File: src/rtl/slice_hit_detector.sv
// slice_hit_detector
// Once per video frame, snapshots the cursor, streak flag and all sprite slots, then walks the
// slots one per cycle. A slot is "sliced" when the blade is down, the slot is in the sliceable
// state, the cursor lies inside its hitbox and it has not already been sliced this streak.
// Each slice sets a sticky mask bit, bumps a saturating counter and queues the slot index in a
// first-word-fall-through event FIFO that software drains with a valid/ack handshake.

module slice_hit_detector #(
    parameter int unsigned NUM_SPRITES  = 15,
    parameter int unsigned HIT_W        = 32,
    parameter int unsigned HIT_H        = 32,
    parameter int unsigned FIFO_DEPTH   = 8,
    parameter logic [2:0]  ACTIVE_STATE = 3'd1
) (
    input  logic                       clk,
    input  logic                       reset,
    input  logic                       frame_tick,
    input  logic [9:0]                 cursor_x,
    input  logic [9:0]                 cursor_y,
    input  logic                       streak,
    input  logic [10*NUM_SPRITES-1:0]  sprite_x,
    input  logic [10*NUM_SPRITES-1:0]  sprite_y,
    input  logic [3*NUM_SPRITES-1:0]   sprite_state,
    output logic [NUM_SPRITES-1:0]     hit_mask,
    output logic                       evt_valid,
    output logic [3:0]                 evt_slot,
    input  logic                       evt_ack,
    output logic [15:0]                hit_count,
    output logic                       overflow,
    output logic                       busy
);

    localparam int unsigned PtrW = (FIFO_DEPTH > 1) ? $clog2(FIFO_DEPTH) : 1;
    localparam int unsigned CntW = PtrW + 1;

    localparam logic [3:0]      LastIdx = 4'(NUM_SPRITES - 1);
    localparam logic [10:0]     HitW11  = 11'(HIT_W);
    localparam logic [10:0]     HitH11  = 11'(HIT_H);
    localparam logic [CntW-1:0] FullCnt = CntW'(FIFO_DEPTH);

    typedef enum logic [1:0] {
        StIdle,
        StLatch,
        StScan,
        StDone
    } state_e;

    state_e state_q;
    logic [3:0] idx_q;

    // Frame snapshot: everything the scan looks at is frozen in LATCH
    logic [9:0]                 snap_cx_q;
    logic [9:0]                 snap_cy_q;
    logic                       snap_streak_q;
    logic [10*NUM_SPRITES-1:0]  snap_x_q;
    logic [10*NUM_SPRITES-1:0]  snap_y_q;
    logic [3*NUM_SPRITES-1:0]   snap_st_q;

    // Event FIFO
    logic [3:0]      fifo_mem_q [FIFO_DEPTH];
    logic [PtrW-1:0] wr_ptr_q;
    logic [PtrW-1:0] rd_ptr_q;
    logic [CntW-1:0] fifo_cnt_q;

    // Per-slot views of the snapshot buses
    logic [9:0] sx_arr [NUM_SPRITES];
    logic [9:0] sy_arr [NUM_SPRITES];
    logic [2:0] st_arr [NUM_SPRITES];

    logic [9:0] cur_sx;
    logic [9:0] cur_sy;
    logic [2:0] cur_st;
    logic       slot_active;
    logic       in_box;
    logic       scan_hit;

    logic fifo_empty;
    logic fifo_full;
    logic fifo_pop;
    logic fifo_push;

    // Unpack the snapshot buses into per-slot arrays
    always_comb begin
        for (int i = 0; i < NUM_SPRITES; i++) begin
            sx_arr[i] = snap_x_q[10*i +: 10];
            sy_arr[i] = snap_y_q[10*i +: 10];
            st_arr[i] = snap_st_q[3*i +: 3];
        end
    end

    // Hit test for the slot currently addressed by the scan index
    always_comb begin
        cur_sx      = sx_arr[idx_q];
        cur_sy      = sy_arr[idx_q];
        cur_st      = st_arr[idx_q];
        slot_active = (cur_st == ACTIVE_STATE);
        // Upper bounds are formed at 11 bits so sprites near x/y = 1023 do not wrap
        in_box      = (cur_sx <= snap_cx_q)
                   && ({1'b0, snap_cx_q} < ({1'b0, cur_sx} + HitW11))
                   && (cur_sy <= snap_cy_q)
                   && ({1'b0, snap_cy_q} < ({1'b0, cur_sy} + HitH11));
        scan_hit    = (state_q == StScan) && snap_streak_q && slot_active && in_box
                   && !hit_mask[idx_q];
    end

    // FIFO handshake decode; a push into a full FIFO is accepted only if a pop frees a slot
    always_comb begin
        fifo_empty = (fifo_cnt_q == '0);
        fifo_full  = (fifo_cnt_q == FullCnt);
        fifo_pop   = evt_ack && !fifo_empty;
        fifo_push  = scan_hit && (!fifo_full || fifo_pop);
        evt_valid  = !fifo_empty;
        evt_slot   = fifo_empty ? 4'd0 : fifo_mem_q[rd_ptr_q];
    end

    // Scan sequencer with snapshot, slice mask and slice counter
    always_ff @(posedge clk) begin
        if (reset) begin
            state_q       <= StIdle;
            idx_q         <= 4'd0;
            busy          <= 1'b0;
            hit_mask      <= '0;
            hit_count     <= 16'd0;
            snap_cx_q     <= 10'd0;
            snap_cy_q     <= 10'd0;
            snap_streak_q <= 1'b0;
            snap_x_q      <= '0;
            snap_y_q      <= '0;
            snap_st_q     <= '0;
        end else begin
            unique case (state_q)
                StIdle: begin
                    if (frame_tick) begin
                        state_q <= StLatch;
                    end
                end
                StLatch: begin
                    snap_cx_q     <= cursor_x;
                    snap_cy_q     <= cursor_y;
                    snap_streak_q <= streak;
                    snap_x_q      <= sprite_x;
                    snap_y_q      <= sprite_y;
                    snap_st_q     <= sprite_state;
                    idx_q         <= 4'd0;
                    busy          <= 1'b1;
                    // Lifting the blade ends the streak, so every slot becomes sliceable again
                    if (!streak) begin
                        hit_mask <= '0;
                    end
                    state_q <= StScan;
                end
                StScan: begin
                    // A slot that left the active state has despawned; re-arm it for its respawn
                    if (!slot_active) begin
                        hit_mask[idx_q] <= 1'b0;
                    end else if (scan_hit) begin
                        hit_mask[idx_q] <= 1'b1;
                        if (hit_count != 16'hFFFF) begin
                            hit_count <= hit_count + 16'd1;
                        end
                    end
                    if (idx_q == LastIdx) begin
                        state_q <= StDone;
                    end else begin
                        idx_q <= idx_q + 4'd1;
                    end
                end
                StDone: begin
                    busy    <= 1'b0;
                    state_q <= StIdle;
                end
                default: begin
                    state_q <= StIdle;
                end
            endcase
        end
    end

    // FIFO storage; contents are don't-care while the slot is not occupied
    always_ff @(posedge clk) begin
        if (fifo_push) begin
            fifo_mem_q[wr_ptr_q] <= idx_q;
        end
    end

    // FIFO pointers, occupancy and sticky overflow
    always_ff @(posedge clk) begin
        if (reset) begin
            wr_ptr_q   <= '0;
            rd_ptr_q   <= '0;
            fifo_cnt_q <= '0;
            overflow   <= 1'b0;
        end else begin
            if (fifo_push) begin
                wr_ptr_q <= wr_ptr_q + PtrW'(1);
            end
            if (fifo_pop) begin
                rd_ptr_q <= rd_ptr_q + PtrW'(1);
            end
            if (fifo_push && !fifo_pop) begin
                fifo_cnt_q <= fifo_cnt_q + CntW'(1);
            end else if (!fifo_push && fifo_pop) begin
                fifo_cnt_q <= fifo_cnt_q - CntW'(1);
            end
            if (scan_hit && !fifo_push) begin
                overflow <= 1'b1;
            end
        end
    end

endmodule

File: config.mk
export PLATFORM = ihp-sg13g2
export DESIGN_NAME = slice_hit_detector
export DESIGN_NICKNAME = d
export VERILOG_FILES = /design/src/rtl/slice_hit_detector.sv
export SDC_FILE = /design/constraint.sdc
export NUM_CORES = 1
export LEC_CHECK = 0
export BUFFER_PORTS_ARGS = -buffer_cell sg13g2_buf_2
export CAP_MARGIN = 10
export CORE_UTILIZATION = 38
export CTS_CLUSTER_DIAMETER = 50
export DETAILED_ROUTE_END_ITERATION = 12
export PLACE_DENSITY_LB_ADDON = 0.2
export SYNTH_ARGS = -nofsm -noshare
export SYNTH_HDL_FRONTEND = slang
export SYNTH_SLANG_ARGS = --single-unit
File: constraint.sdc
create_clock -name clk -period 5.1 [get_ports clk]
set_input_delay 0.765 -clock clk [delete_from_list [all_inputs] [get_ports clk]]
set_output_delay 0.765 -clock clk [all_outputs]
set_load 0.01 [all_outputs]
# After elaboration in Yosys (flattened, before gate mapping)
# Memories as Yosys holds them, arrays and structs flattened. A register that Yosys moved wholly into a read port is not among the register bits.
# Cells that the tools add are included.
dict set report totals {
  latch_bits 0
  n_memories 1
  inputBits 370
  ram_bits 32
  reg_bits 415
  word_cells 105
  romBits 0
}
dict set report classes {
  shifts 0
  n_reduce_logical 28
  n_lt_le_gt_ge 7
  bitwise_logic 4
  multipliers 0
  div 0
  n_mux 30
  n_addsub 8
  eq_ne 12
}
# name words word_bits rd rd_ports_with_merged_regs wr line_no
set memory_table {}
lappend memory_table {fifo_mem_q 8 4 1 1 1 60} ;# logic [3:0] fifo_mem_q [FIFO_DEPTH];
# cell n
set op_table {}
lappend op_table {{10-bit binary-select mux with 4-bit select} 2}
lappend op_table {{15-bit 2-to-1 mux} 3}
lappend op_table {{10-bit 2-to-1 mux} 4}
lappend op_table {{15-bit case mux with 2 select lines} 1}
lappend op_table {{10-bit by 6-bit adder with 11-bit output, second input constant} 2}
lappend op_table {{10-bit by 11-bit < comparator with 1-bit output} 2}
lappend op_table {{10-bit <= comparator} 2}
lappend op_table {{16-bit by 1-bit adder with 16-bit output, second input constant} 1}
lappend op_table {{4-bit 2-to-1 mux} 4}
lappend op_table {{16-bit inequality test, second input constant} 1}
lappend op_table {{15-bit bitwise AND} 1}
lappend op_table {{15-bit NOT} 1}
lappend op_table {{15-bit bitwise OR} 1}
lappend op_table {{1-bit logical AND} 13}
lappend op_table {{3-bit binary-select mux with 4-bit select} 1}
lappend op_table {{3-bit 2-to-1 mux} 4}
lappend op_table {{4-bit by 1-bit adder with 4-bit output, second input constant} 2}
lappend op_table {{4-bit equality test, second input constant} 2}
lappend op_table {{2-bit case mux with 4 select lines} 1}
lappend op_table {{4-bit case mux with 2 select lines} 1}
lappend op_table {{3-bit by 1-bit adder with 3-bit output, second input constant} 2}
lappend op_table {{2-bit inequality test, second input constant} 3}
lappend op_table {{2-bit nonzero test} 3}
lappend op_table {{5-bit greater-or-equal comparator, second input constant} 1}
lappend op_table {{21 further kinds} 31}

# Logic depth before layout (Yosys ltp)
# Gate-level depths: netlist of the first run.
dict set report depth {
  depth_word 16
  ltp_mapped 20
}

# Worst setup path before layout of the first run
# Ideal clock, no wire load.
dict set report synth_timing {
  path_kind {register -> register}
  from {register idx_q[0]}
  to {memory fifo_mem_q[1][0]}
  period_less_slack_ps 2409
  slack_ps 2691
  setup_time_ps 122
  path_stages_with_launch 18
  n_path_buf 8
  required_ps 4978
  arrival_ps 2287
  path_cell_list {dfrbpq_1 -> buf_8 -> buf_8 -> buf_8 -> buf_8 -> buf_2 -> mux2_1 -> a22oi_1 -> and4_1 -> buf_2 -> and2_1 -> nand3_1 -> nor4_2 -> nand4_1 -> buf_4 -> buf_8 -> nor4_2 -> mux2_1}
}
dict set report synth_between {
  elab_chain_cells 14
  elab_cells_between_ends 29
}
# element line_no
set synth_rtl {}
lappend synth_rtl {{from (decl)} 49} ;# logic [3:0] idx_q;
lappend synth_rtl {{from (signal assigned)} 165} ;# idx_q <= idx_q + 4'd1;
lappend synth_rtl {{4-bit NOT with 5-bit output (not written as such)} {93, 94, 95}}
lappend synth_rtl {{10-bit binary-select mux with 4-bit select} 93} ;# cur_sx = sx_arr[idx_q];
lappend synth_rtl {{10-bit 2-to-1 mux (not written as such) (2 in a row)} 93}
lappend synth_rtl {{10-bit by 6-bit adder with 11-bit output} 99} ;# && ({1'b0, snap_cx_q} < ({1'b0, cur_sx} + HitW11))
lappend synth_rtl {{10-bit by 11-bit < comparator with 1-bit output} 99}
lappend synth_rtl {{1-bit logical AND} 99}
lappend synth_rtl {{1-bit logical AND} 100} ;# && (cur_sy <= snap_cy_q)
lappend synth_rtl {{1-bit logical AND} 101} ;# && ({1'b0, snap_cy_q} < ({1'b0, cur_sy} + HitH11));
lappend synth_rtl {{1-bit logical AND} 102} ;# scan_hit = (state_q == StScan) && snap_streak_q && slot_active && in_box
lappend synth_rtl {{1-bit logical AND} 103} ;# && !hit_mask[idx_q];
lappend synth_rtl {{1-bit logical AND} 111} ;# fifo_push = scan_hit && (!fifo_full || fifo_pop);
lappend synth_rtl {{1-bit 2-to-1 mux} 181} ;# if (fifo_push) begin
lappend synth_rtl {{1-bit 2-to-1 mux (not written as such)} 182} ;# fifo_mem_q[wr_ptr_q] <= idx_q;
lappend synth_rtl {{to (decl)} 60}
# Parallel ways exist; a longest one is shown, timed or not. The select of a mux whose other input is x is not followed.

# Worst setup path after layout of the first run
dict set report layout_timing {
  from {register idx_q[0]}
  to {register hit_count[5]}
}
dict set report layout_between {
  elab_chain_cells 12
  elab_cells_between_ends 27
}
# element line_no
set layout_rtl {}
lappend layout_rtl {{4-bit NOT with 5-bit output (not written as such)} {93, 94, 95}}
lappend layout_rtl {{10-bit binary-select mux with 4-bit select} 93}
lappend layout_rtl {{10-bit 2-to-1 mux (not written as such) (2 in a row)} 93}
lappend layout_rtl {{10-bit by 6-bit adder with 11-bit output} 99}
lappend layout_rtl {{10-bit by 11-bit < comparator with 1-bit output} 99}
lappend layout_rtl {{1-bit logical AND} 99}
lappend layout_rtl {{1-bit logical AND} 100}
lappend layout_rtl {{1-bit logical AND} 101}
lappend layout_rtl {{1-bit logical AND} 102}
lappend layout_rtl {{1-bit logical AND} 103}
lappend layout_rtl {{4-bit AND reduction (no line) (*)} --}
lappend layout_rtl {{to (signal assigned)} 159} ;# hit_count <= hit_count + 16'd1;
lappend layout_rtl {{to (decl)} 28} ;# output logic [15:0] hit_count,
# Every way passes the cells marked *; elsewhere a longest branch is shown, timed or not. The select of a mux whose other input is x is not followed.
# A chain may end at the register's enable or synchronous reset.

==> results.yml, run 1 <==
detailed_routing:
  ant_nets: 0
  wl_metal4_um: 2650
  remaining_drc_errors: 0
  dr_wl_metal3_um: 50200
  first_pass_iters: 4
  wl_metal2_um: 57900
  drt-vias-per-instance: 5.63
  drt_iter0_drc: 1069
  vias: 20400
  drt_wl_total_um: 111000
  wire_per_inst_um: 30.6
die:
  initial_core_util_pct: 38.6
  io_pins: 408
  row_count: 88
  fp.dieW_um: 372
  die_area_sq_um: 139000
  chipHeight_um: 372
  tap-cell-count: 0
  core_area_sq_um: 112000
timing:
  fin_setup_tns_ps: 0
  fin_crit_sh_pct: 71.5
  final_hold_viol_count: 0
  rsz0062_at_grt: "no"
  drv_fanout: 1
  relSlewSlack_pct: 79.4
  maxSlewViolCount: 0
  worstMarginPinSlew_ps: 516
  fin_skew_ps: 10.9
  setup_violations: 0
  layout_min_cycle_time_ps: 3640
  max_freq_mhz: 274
clock_network:
  cts_htree_levels: 4
  clock_latency_ps: 340
  cts_tree: "built"
  ctsHoldBuffers: 0
  cts_resized: 0
  root_buffer: "buf_16"
  postCtsSetupBuffers: 0
  cts.sinks: 450
  cts_buffers: 95
  cts_buffer_depth: 3
  clk_pin_slew_ps: 20
logic_synthesis:
  postSynthRegisterBits: 450
  ys_seq_area_share_pct: 51.0
  ys.flop_type: "dfrbpq_1"
  synth.distinct_cells: 38
  synth_area_sq_um: 43200
  yosysMostFrequentCell: "nand2_1"
  synth_cells: 2605
  synth.area.top_cells: "dfrbpq_1 (51%), nand2_1 (14%), a21oi_1 (8.9%), mux2_1 (5.0%), mux4_1 (4.8%)"
  synth_area_per_cell_sq_um: 16.6
  synth_top_area_share_pct: 51.0
  yosys_warnings: 1
  synth_common_cells: "nand2_1 (816), dfrbpq_1 (450), a21oi_1 (424)"
  yosysTopAreaCell: "dfrbpq_1"
worst_setup_path:
  crit_start: "idx_q[0]"
  crit_slowest_cell: "buf_1"
  worstPathMaxFanout: 8
  cp_common_cell: "buf_1"
  max_stage_delay_ps: 330
  cp-start-kind: "register"
  critPathKind: "register to register"
  r2r_start: "idx_q[0]"
  critical_path_arrival_ps: 3860
  path_cells: "buf_1 > buf_1 > buf_1 > mux4_1 > mux2_1 > nor2_1 > a21oi_1 > nand4_1 > nand3_1 > nor4_2 > nand4_1 > buf_1 > buf_1 > buf_1 > nor4_1 > mux2_1"
  cp_data_required_time_ps: 5310
  crit_path_end_kind: "register"
cells_and_area:
  diodes: 0
  area_growth_pct: 27.3
  fin_nets: 3943
  final.fill_count: 6536
  drive_above_1_share_pct: 15.6
  final_cells: 3625
pwr:
  p_per_area_nw_per_um2: 186
  switchingPower_uw: 1780
  p_leak_uw: 3.86
  p_seq_share_pct: 49.5
  ir_worst_vdd_mv: 10.6
  sw_frac_of_total_pct: 17.4
  pwr-share-comb_pct: 6.4
  clock_power_share_pct: 44.1
  p_int_uw: 8450
global_route:
  gr-total-overflow: 0
  antenna_found_initial: 0
  grt_pass1_wl_um: 161000
  grt_pass1_vias: 21300
  grt_max_degree: 17
  globalRouteTotalUtil_pct: 10.2
placement:
  port_buffers: 407
  dp_hpwl_um: 92500
  placed_cells: 3476
  place_congestion: 0.572
status:
  status: "complete, but fails checks"
  violations: "fanout limit"
flow_run:
  max_cap_violations: 0
worst_hold_path:
  hold_class: "register to register"
  hold_start: "overflow"
[layer usage]
| metal | GRT usage [%] | vias to the layer above | part of all wire (%) |
|---|---|---|---|
| Metal5 | 0 | - | 0.051 |
| Metal4 | 0.0787 | 4 | 2.4 |
| Metal3 | 16.9 | 366 | 45 |
| Metal2 | 24.5 | 9261 | 52 |
| Metal1 | - | 10800 | - |
[stage by stage]
step,hold WS (ps),worst slack [ps],util (%),power [uW],area (sq um)
5_1_grt,304,1180,49.1,10500,55000
3_3_place_gp,276,1530,44.4,5740,49800
6_report,289,1460,49.1,10200,55000
3_5_place_dp,281,1450,44.4,5750,49800
4_1_cts,288,1460,49.1,10300,55000
2_1_floorplan,275,2690,-,5490,46500
[sequential cells by signal, indices dropped and copies added (netlist names), 4 cells and up, named ones only]
register and count:
snap_y_q 150, snap_cx_q 10, snap_cy_q 10, hit_mask 15
snap_st_q 45, fifo_cnt_q 4, fifo_mem_q 32, idx_q 4
snap_x_q 150, hit_count 16
[placed cells by master (no fill, tap or decap), types with 2 or more instances in the layout]
cell / count
a21o_1: 8
a21oi_1: 424
a221oi_1: 25
a22oi_1: 15
and2_1: 22
and3_1: 11
and4_1: 18
buf_1: 265
buf_16: 105
buf_2: 410
buf_8: 11
dfrbpq_1: 450
inv_1: 39
inv_2: 19
inv_4: 6
mux2_1: 119
mux4_1: 54
nand2_1: 816
nand2_2: 3
nand2b_1: 42
nand3_1: 49
nand3b_1: 7
nand4_1: 21
nor2_1: 64
nor2b_1: 36
nor3_1: 24
nor3_2: 3
nor4_1: 12
nor4_2: 4
o21ai_1: 53
or2_1: 9
or3_1: 11
or4_1: 9
tiehi: 450
xnor2_1: 6
xor2_1: 2
[power by group through the flow]
stage                     Clock [uW]  Sequential (uW)  Combinational (uW)
after floorplan                    0             5060                 430
after global placement             0             5100                 638
after detailed placement           0             5100                 650
after CTS                       4540             5070                 653
after global routing            4680             5080                 731
final                           4510             5070                 655
[layout make-up]
cell class / count / area [sq um] / area share [%]
clock buffer: 116 / 5020 / 9.12
tie: 450 / 3270 / 5.93
inverter: 31 / 169 / 0.307
multi-input combinational: 1870 / 18700 / 33.9
clock inverter: 33 / 247 / 0.448
timing repair buffer: 675 / 5640 / 10.3
sequential: 450 / 22000 / 40.1
[path summary, 6_finish.rpt]
path                       end  slack, ps  cells after the start
setup reg to reg  hit_count[5]       1460                     16
hold reg to reg       overflow        290                      2
hold / removal        overflow        290                      2
setup / recovery  hit_count[5]       1460                     16
[kinds of logic after synthesis]
kind of cell              Yosys count  synth area share [%]
other                               1                0.0168
buffers and inverters             284                  5.85
and+or+nand+nor                  1163                  21.6
muxes                             173                  9.75
xor gates and xnor gates            8                 0.269
AOI/OAI and AO/OA                 526                  11.5
DFF                               450                  51.0
[worst max-delay path: cells and delay by family, from the launching register on]
family | cells | cell delay [ps]
AO/OA/AOI/OAI | 1 | 100
flip-flops | 1 | 230
buffers and inverters | 6 | 1380
AND/OR/NAND/NOR | 6 | 1080
multiplexers | 3 | 740
Power figures use the tool's default switching activity.
==> run 2, diff against run 1 <==
--- a/config.mk
+++ b/config.mk
@@ -5,6 +5,7 @@
 export SDC_FILE = /design/constraint.sdc
 export NUM_CORES = 1
 export LEC_CHECK = 0
+export ABC_AREA = 1
 export BUFFER_PORTS_ARGS = -buffer_cell sg13g2_buf_2
 export CAP_MARGIN = 10
 export CORE_UTILIZATION = 38
==> constraint.sdc (replaced) <==
create_clock -name clk -period 3.5 [get_ports clk]
set_input_delay 0.525 -clock clk [delete_from_list [all_inputs] [get_ports clk]]
set_output_delay 0.525 -clock clk [all_outputs]
set_load 0.01 [all_outputs]
==> run 2 against run 1 <==
Compared with the run above: the run still ends with fanout limit unresolved; maximum frequency grew 14%; final cell count increased by 7.9%; sequential share of layout area is 1.4 points higher; synthesized cell count increased by 9.1%; power increased by 47%; largest cell class unchanged; highest routed layer unchanged.
==> results.yml, run 2 <==
status:
  status: "complete, but fails checks"
  violations: "fanout limit"
worst_hold_path:
  hold_class: "register to register"
  whs_path_depth: 1
  hold_start: "rd_ptr_q[2]"
worst_setup_path:
  regToRegSetupSlack_ps: 300
  critical_path_arrival_ps: 3410
  r2r_cells: 22
  path_buf_inv: 5
  crit_slowest_cell: "nor2_2"
  worstPathMaxFanout: 8
  path_cells: "buf_1 > nor2_2 > buf_1 > buf_2 > a22oi_1 > a21oi_1 > nor2_1 > nand2_1 > nor2_2 > a21oi_1 > nand4_1 > nor2_1 > nand2_1 > nand2_1 > nand2_1 > nand3_1 > inv_1 > o21ai_1 > nand2b_1 > buf_1 > o21ai_1 > a21oi_1"
  r2r_start: "idx_q[0]"
  max_stage_delay_ps: 250
  critPathKind: "register to register"
  cpLargestDelayFamily: "simple AND/OR/NAND/NOR gates"
  reg2reg_to: "hit_mask[1]"
  crit_path_end_kind: "register"
  cp_data_required_time_ps: 3700
  cp_common_cell: "nand2_1"
  cp-start-kind: "register"
cells_and_area:
  layout_commonest_cell: "nand2_1"
  fin_nets: 4231
  area_growth_pct: 28.8
  stdcell_area_sq_um: 53200
  drive_above_1_share_pct: 15.8
  top_regs: "snap_x_q: 150 flops, snap_y_q: 150 flops, snap_st_q: 45 flops"
  mostFrequentLayoutCells: "nand2_1 (732), o21ai_1 (454), dfrbpq_1 (450), tiehi (450), inv_1 (433)"
detailed_routing:
  drt_wl_total_um: 105000
  vias: 19900
  first_pass_iters: 4
  remaining_drc_errors: 0
  dr_wl_metal3_um: 50300
  wl_metal4_um: 1630
  drt_iter0_drc: 929
  wl_metal2_um: 52900
  wire_per_inst_um: 26.8
  ant_nets: 0
  drt-vias-per-instance: 5.09
logic_synthesis:
  synth_cells: 2841
  postSynthRegisterBits: 450
  ys_seq_area_share_pct: 53.3
  ys.flop_type: "dfrbpq_1"
  synth_common_cells: "nand2_1 (733), o21ai_1 (454), dfrbpq_1 (450)"
  yosysMostFrequentCell: "nand2_1"
  yosys_warnings: 1
  synth.distinct_cells: 35
  synth.area.top_cells: "dfrbpq_1 (53%), nand2_1 (13%), o21ai_1 (10%), inv_1 (5.5%), nor2_1 (3.7%)"
  synth_area_per_cell_sq_um: 14.5
  synth_top_area_share_pct: 53.3
  yosysTopAreaCell: "dfrbpq_1"
  synth_area_sq_um: 41300
pwr:
  p_int_uw: 12300
  sw_frac_of_total_pct: 18.5
  p_per_area_nw_per_um2: 283
  p_seq_share_pct: 50.1
  clock_power_share_pct: 42.4
  p_leak_uw: 3.61
  pwr-share-comb_pct: 7.4
  switchingPower_uw: 2780
  ir_worst_vdd_mv: 11.1
placement:
  port_buffers: 407
  placed_area_sq_um: 48100
  place_ws_ps: 235
  dp_hpwl_um: 86200
  place_congestion: 0.565
global_route:
  grt_pass1_wl_um: 152000
  grt_pass1_vias: 20900
  globalRouteTotalUtil_pct: 10.2
  grt_max_degree: 17
  gr-total-overflow: 0
  antenna_found_initial: 1
clock_network:
  clock_latency_ps: 340
  cts.sinks: 450
  postCtsSetupBuffers: 0
  cts_tree: "built"
  clk_pin_slew_ps: 20
  cts_resized: 0
  root_buffer: "buf_16"
  cts_buffers: 96
  cts_htree_levels: 4
  cts_buffer_depth: 3
  ctsHoldBuffers: 0
die:
  tap-cell-count: 0
  io_pins: 408
  chipHeight_um: 365
  row_count: 86
  core_area_sq_um: 107000
  initial_core_util_pct: 38.6
  fp.dieW_um: 365
  die_area_sq_um: 133000
timing:
  fin_crit_sh_pct: 91.5
  fin_skew_ps: 11.5
  worstMarginPinSlew_ps: 429
  relSlewSlack_pct: 82.9
  max_freq_mhz: 312
  rsz0062_at_grt: "no"
  setup_violations: 0
  holdWs_ps: 284
  fin_ws_ps: 298
  layout_min_cycle_time_ps: 3200
  fin_setup_tns_ps: 0
  drv_fanout: 1
  maxSlewViolCount: 0
  final_hold_viol_count: 0
flow_run:
  max_cap_violations: 0
[run 2: worst max path at each step]
stage	start	end	slack, ps	cells past startpoint
after CTS	idx_q[1]	fifo_mem_q[3][0]	220	19
after global routing	idx_q[0]	fifo_mem_q[3][1]	0.7	20
after floorplan	idx_q[0]	hit_count[12]	1160	27
after global placement	idx_q[1]	hit_mask[1]	270	21
final	idx_q[0]	hit_mask[1]	300	22
after detailed placement	idx_q[1]	hit_mask[1]	240	21
[run 2: area by class of cell]
type	count	area (sq um)
Clock inverter	36	287
Fill cell	6473	53800
Timing Repair Buffer	642	5450
Sequential cell	450	22000
Multi-Input combinational cell	1787	14900
Antenna cell	1	5.44
Inverter	434	2430
Tie cell	450	3270
Clock buffer	112	4820
[run 2: power groups by stage]
stage	Sequential (uW)	Clock (uW)	Combinational [uW]
3_5_place_dp	7610	0	1110
6_report	7550	6390	1120
5_1_grt	7580	6660	1280
4_1_cts	7550	6440	1120
2_1_floorplan	7560	0	725
3_3_place_gp	7610	0	1110
[run 2: cell families after synthesis]
kind of cell	Yosys count	synth area share [%]
AOI/OAI and AO/OA	617	14.0
and+or+nand+nor	1160	21.7
buffers and inverters	603	10.5
muxes	4	0.176
DFF	450	53.3
other	1	0.0176
xor gates and xnor gates	6	0.211
[run 2: per-layer routing]
metal	part of all wire [%]	vias to the layer above	GRT usage, %
Metal5	0.0029	-	0
Metal4	1.6	2	0.0222
Metal3	48	230	18.0
Metal2	50	8686	23.2
Metal1	-	11000	-
[run 2: per-stage QoR]
step / power, uW / instances / util (%)
2_1_floorplan: 8290 / 3290 / -
3_3_place_gp: 8710 / 3763 / 45.0
3_5_place_dp: 8720 / 3763 / 45.0
4_1_cts: 15100 / 3911 / 49.7
5_1_grt: 15500 / 3911 / 49.7
6_report: 15100 / 3912 / 49.7
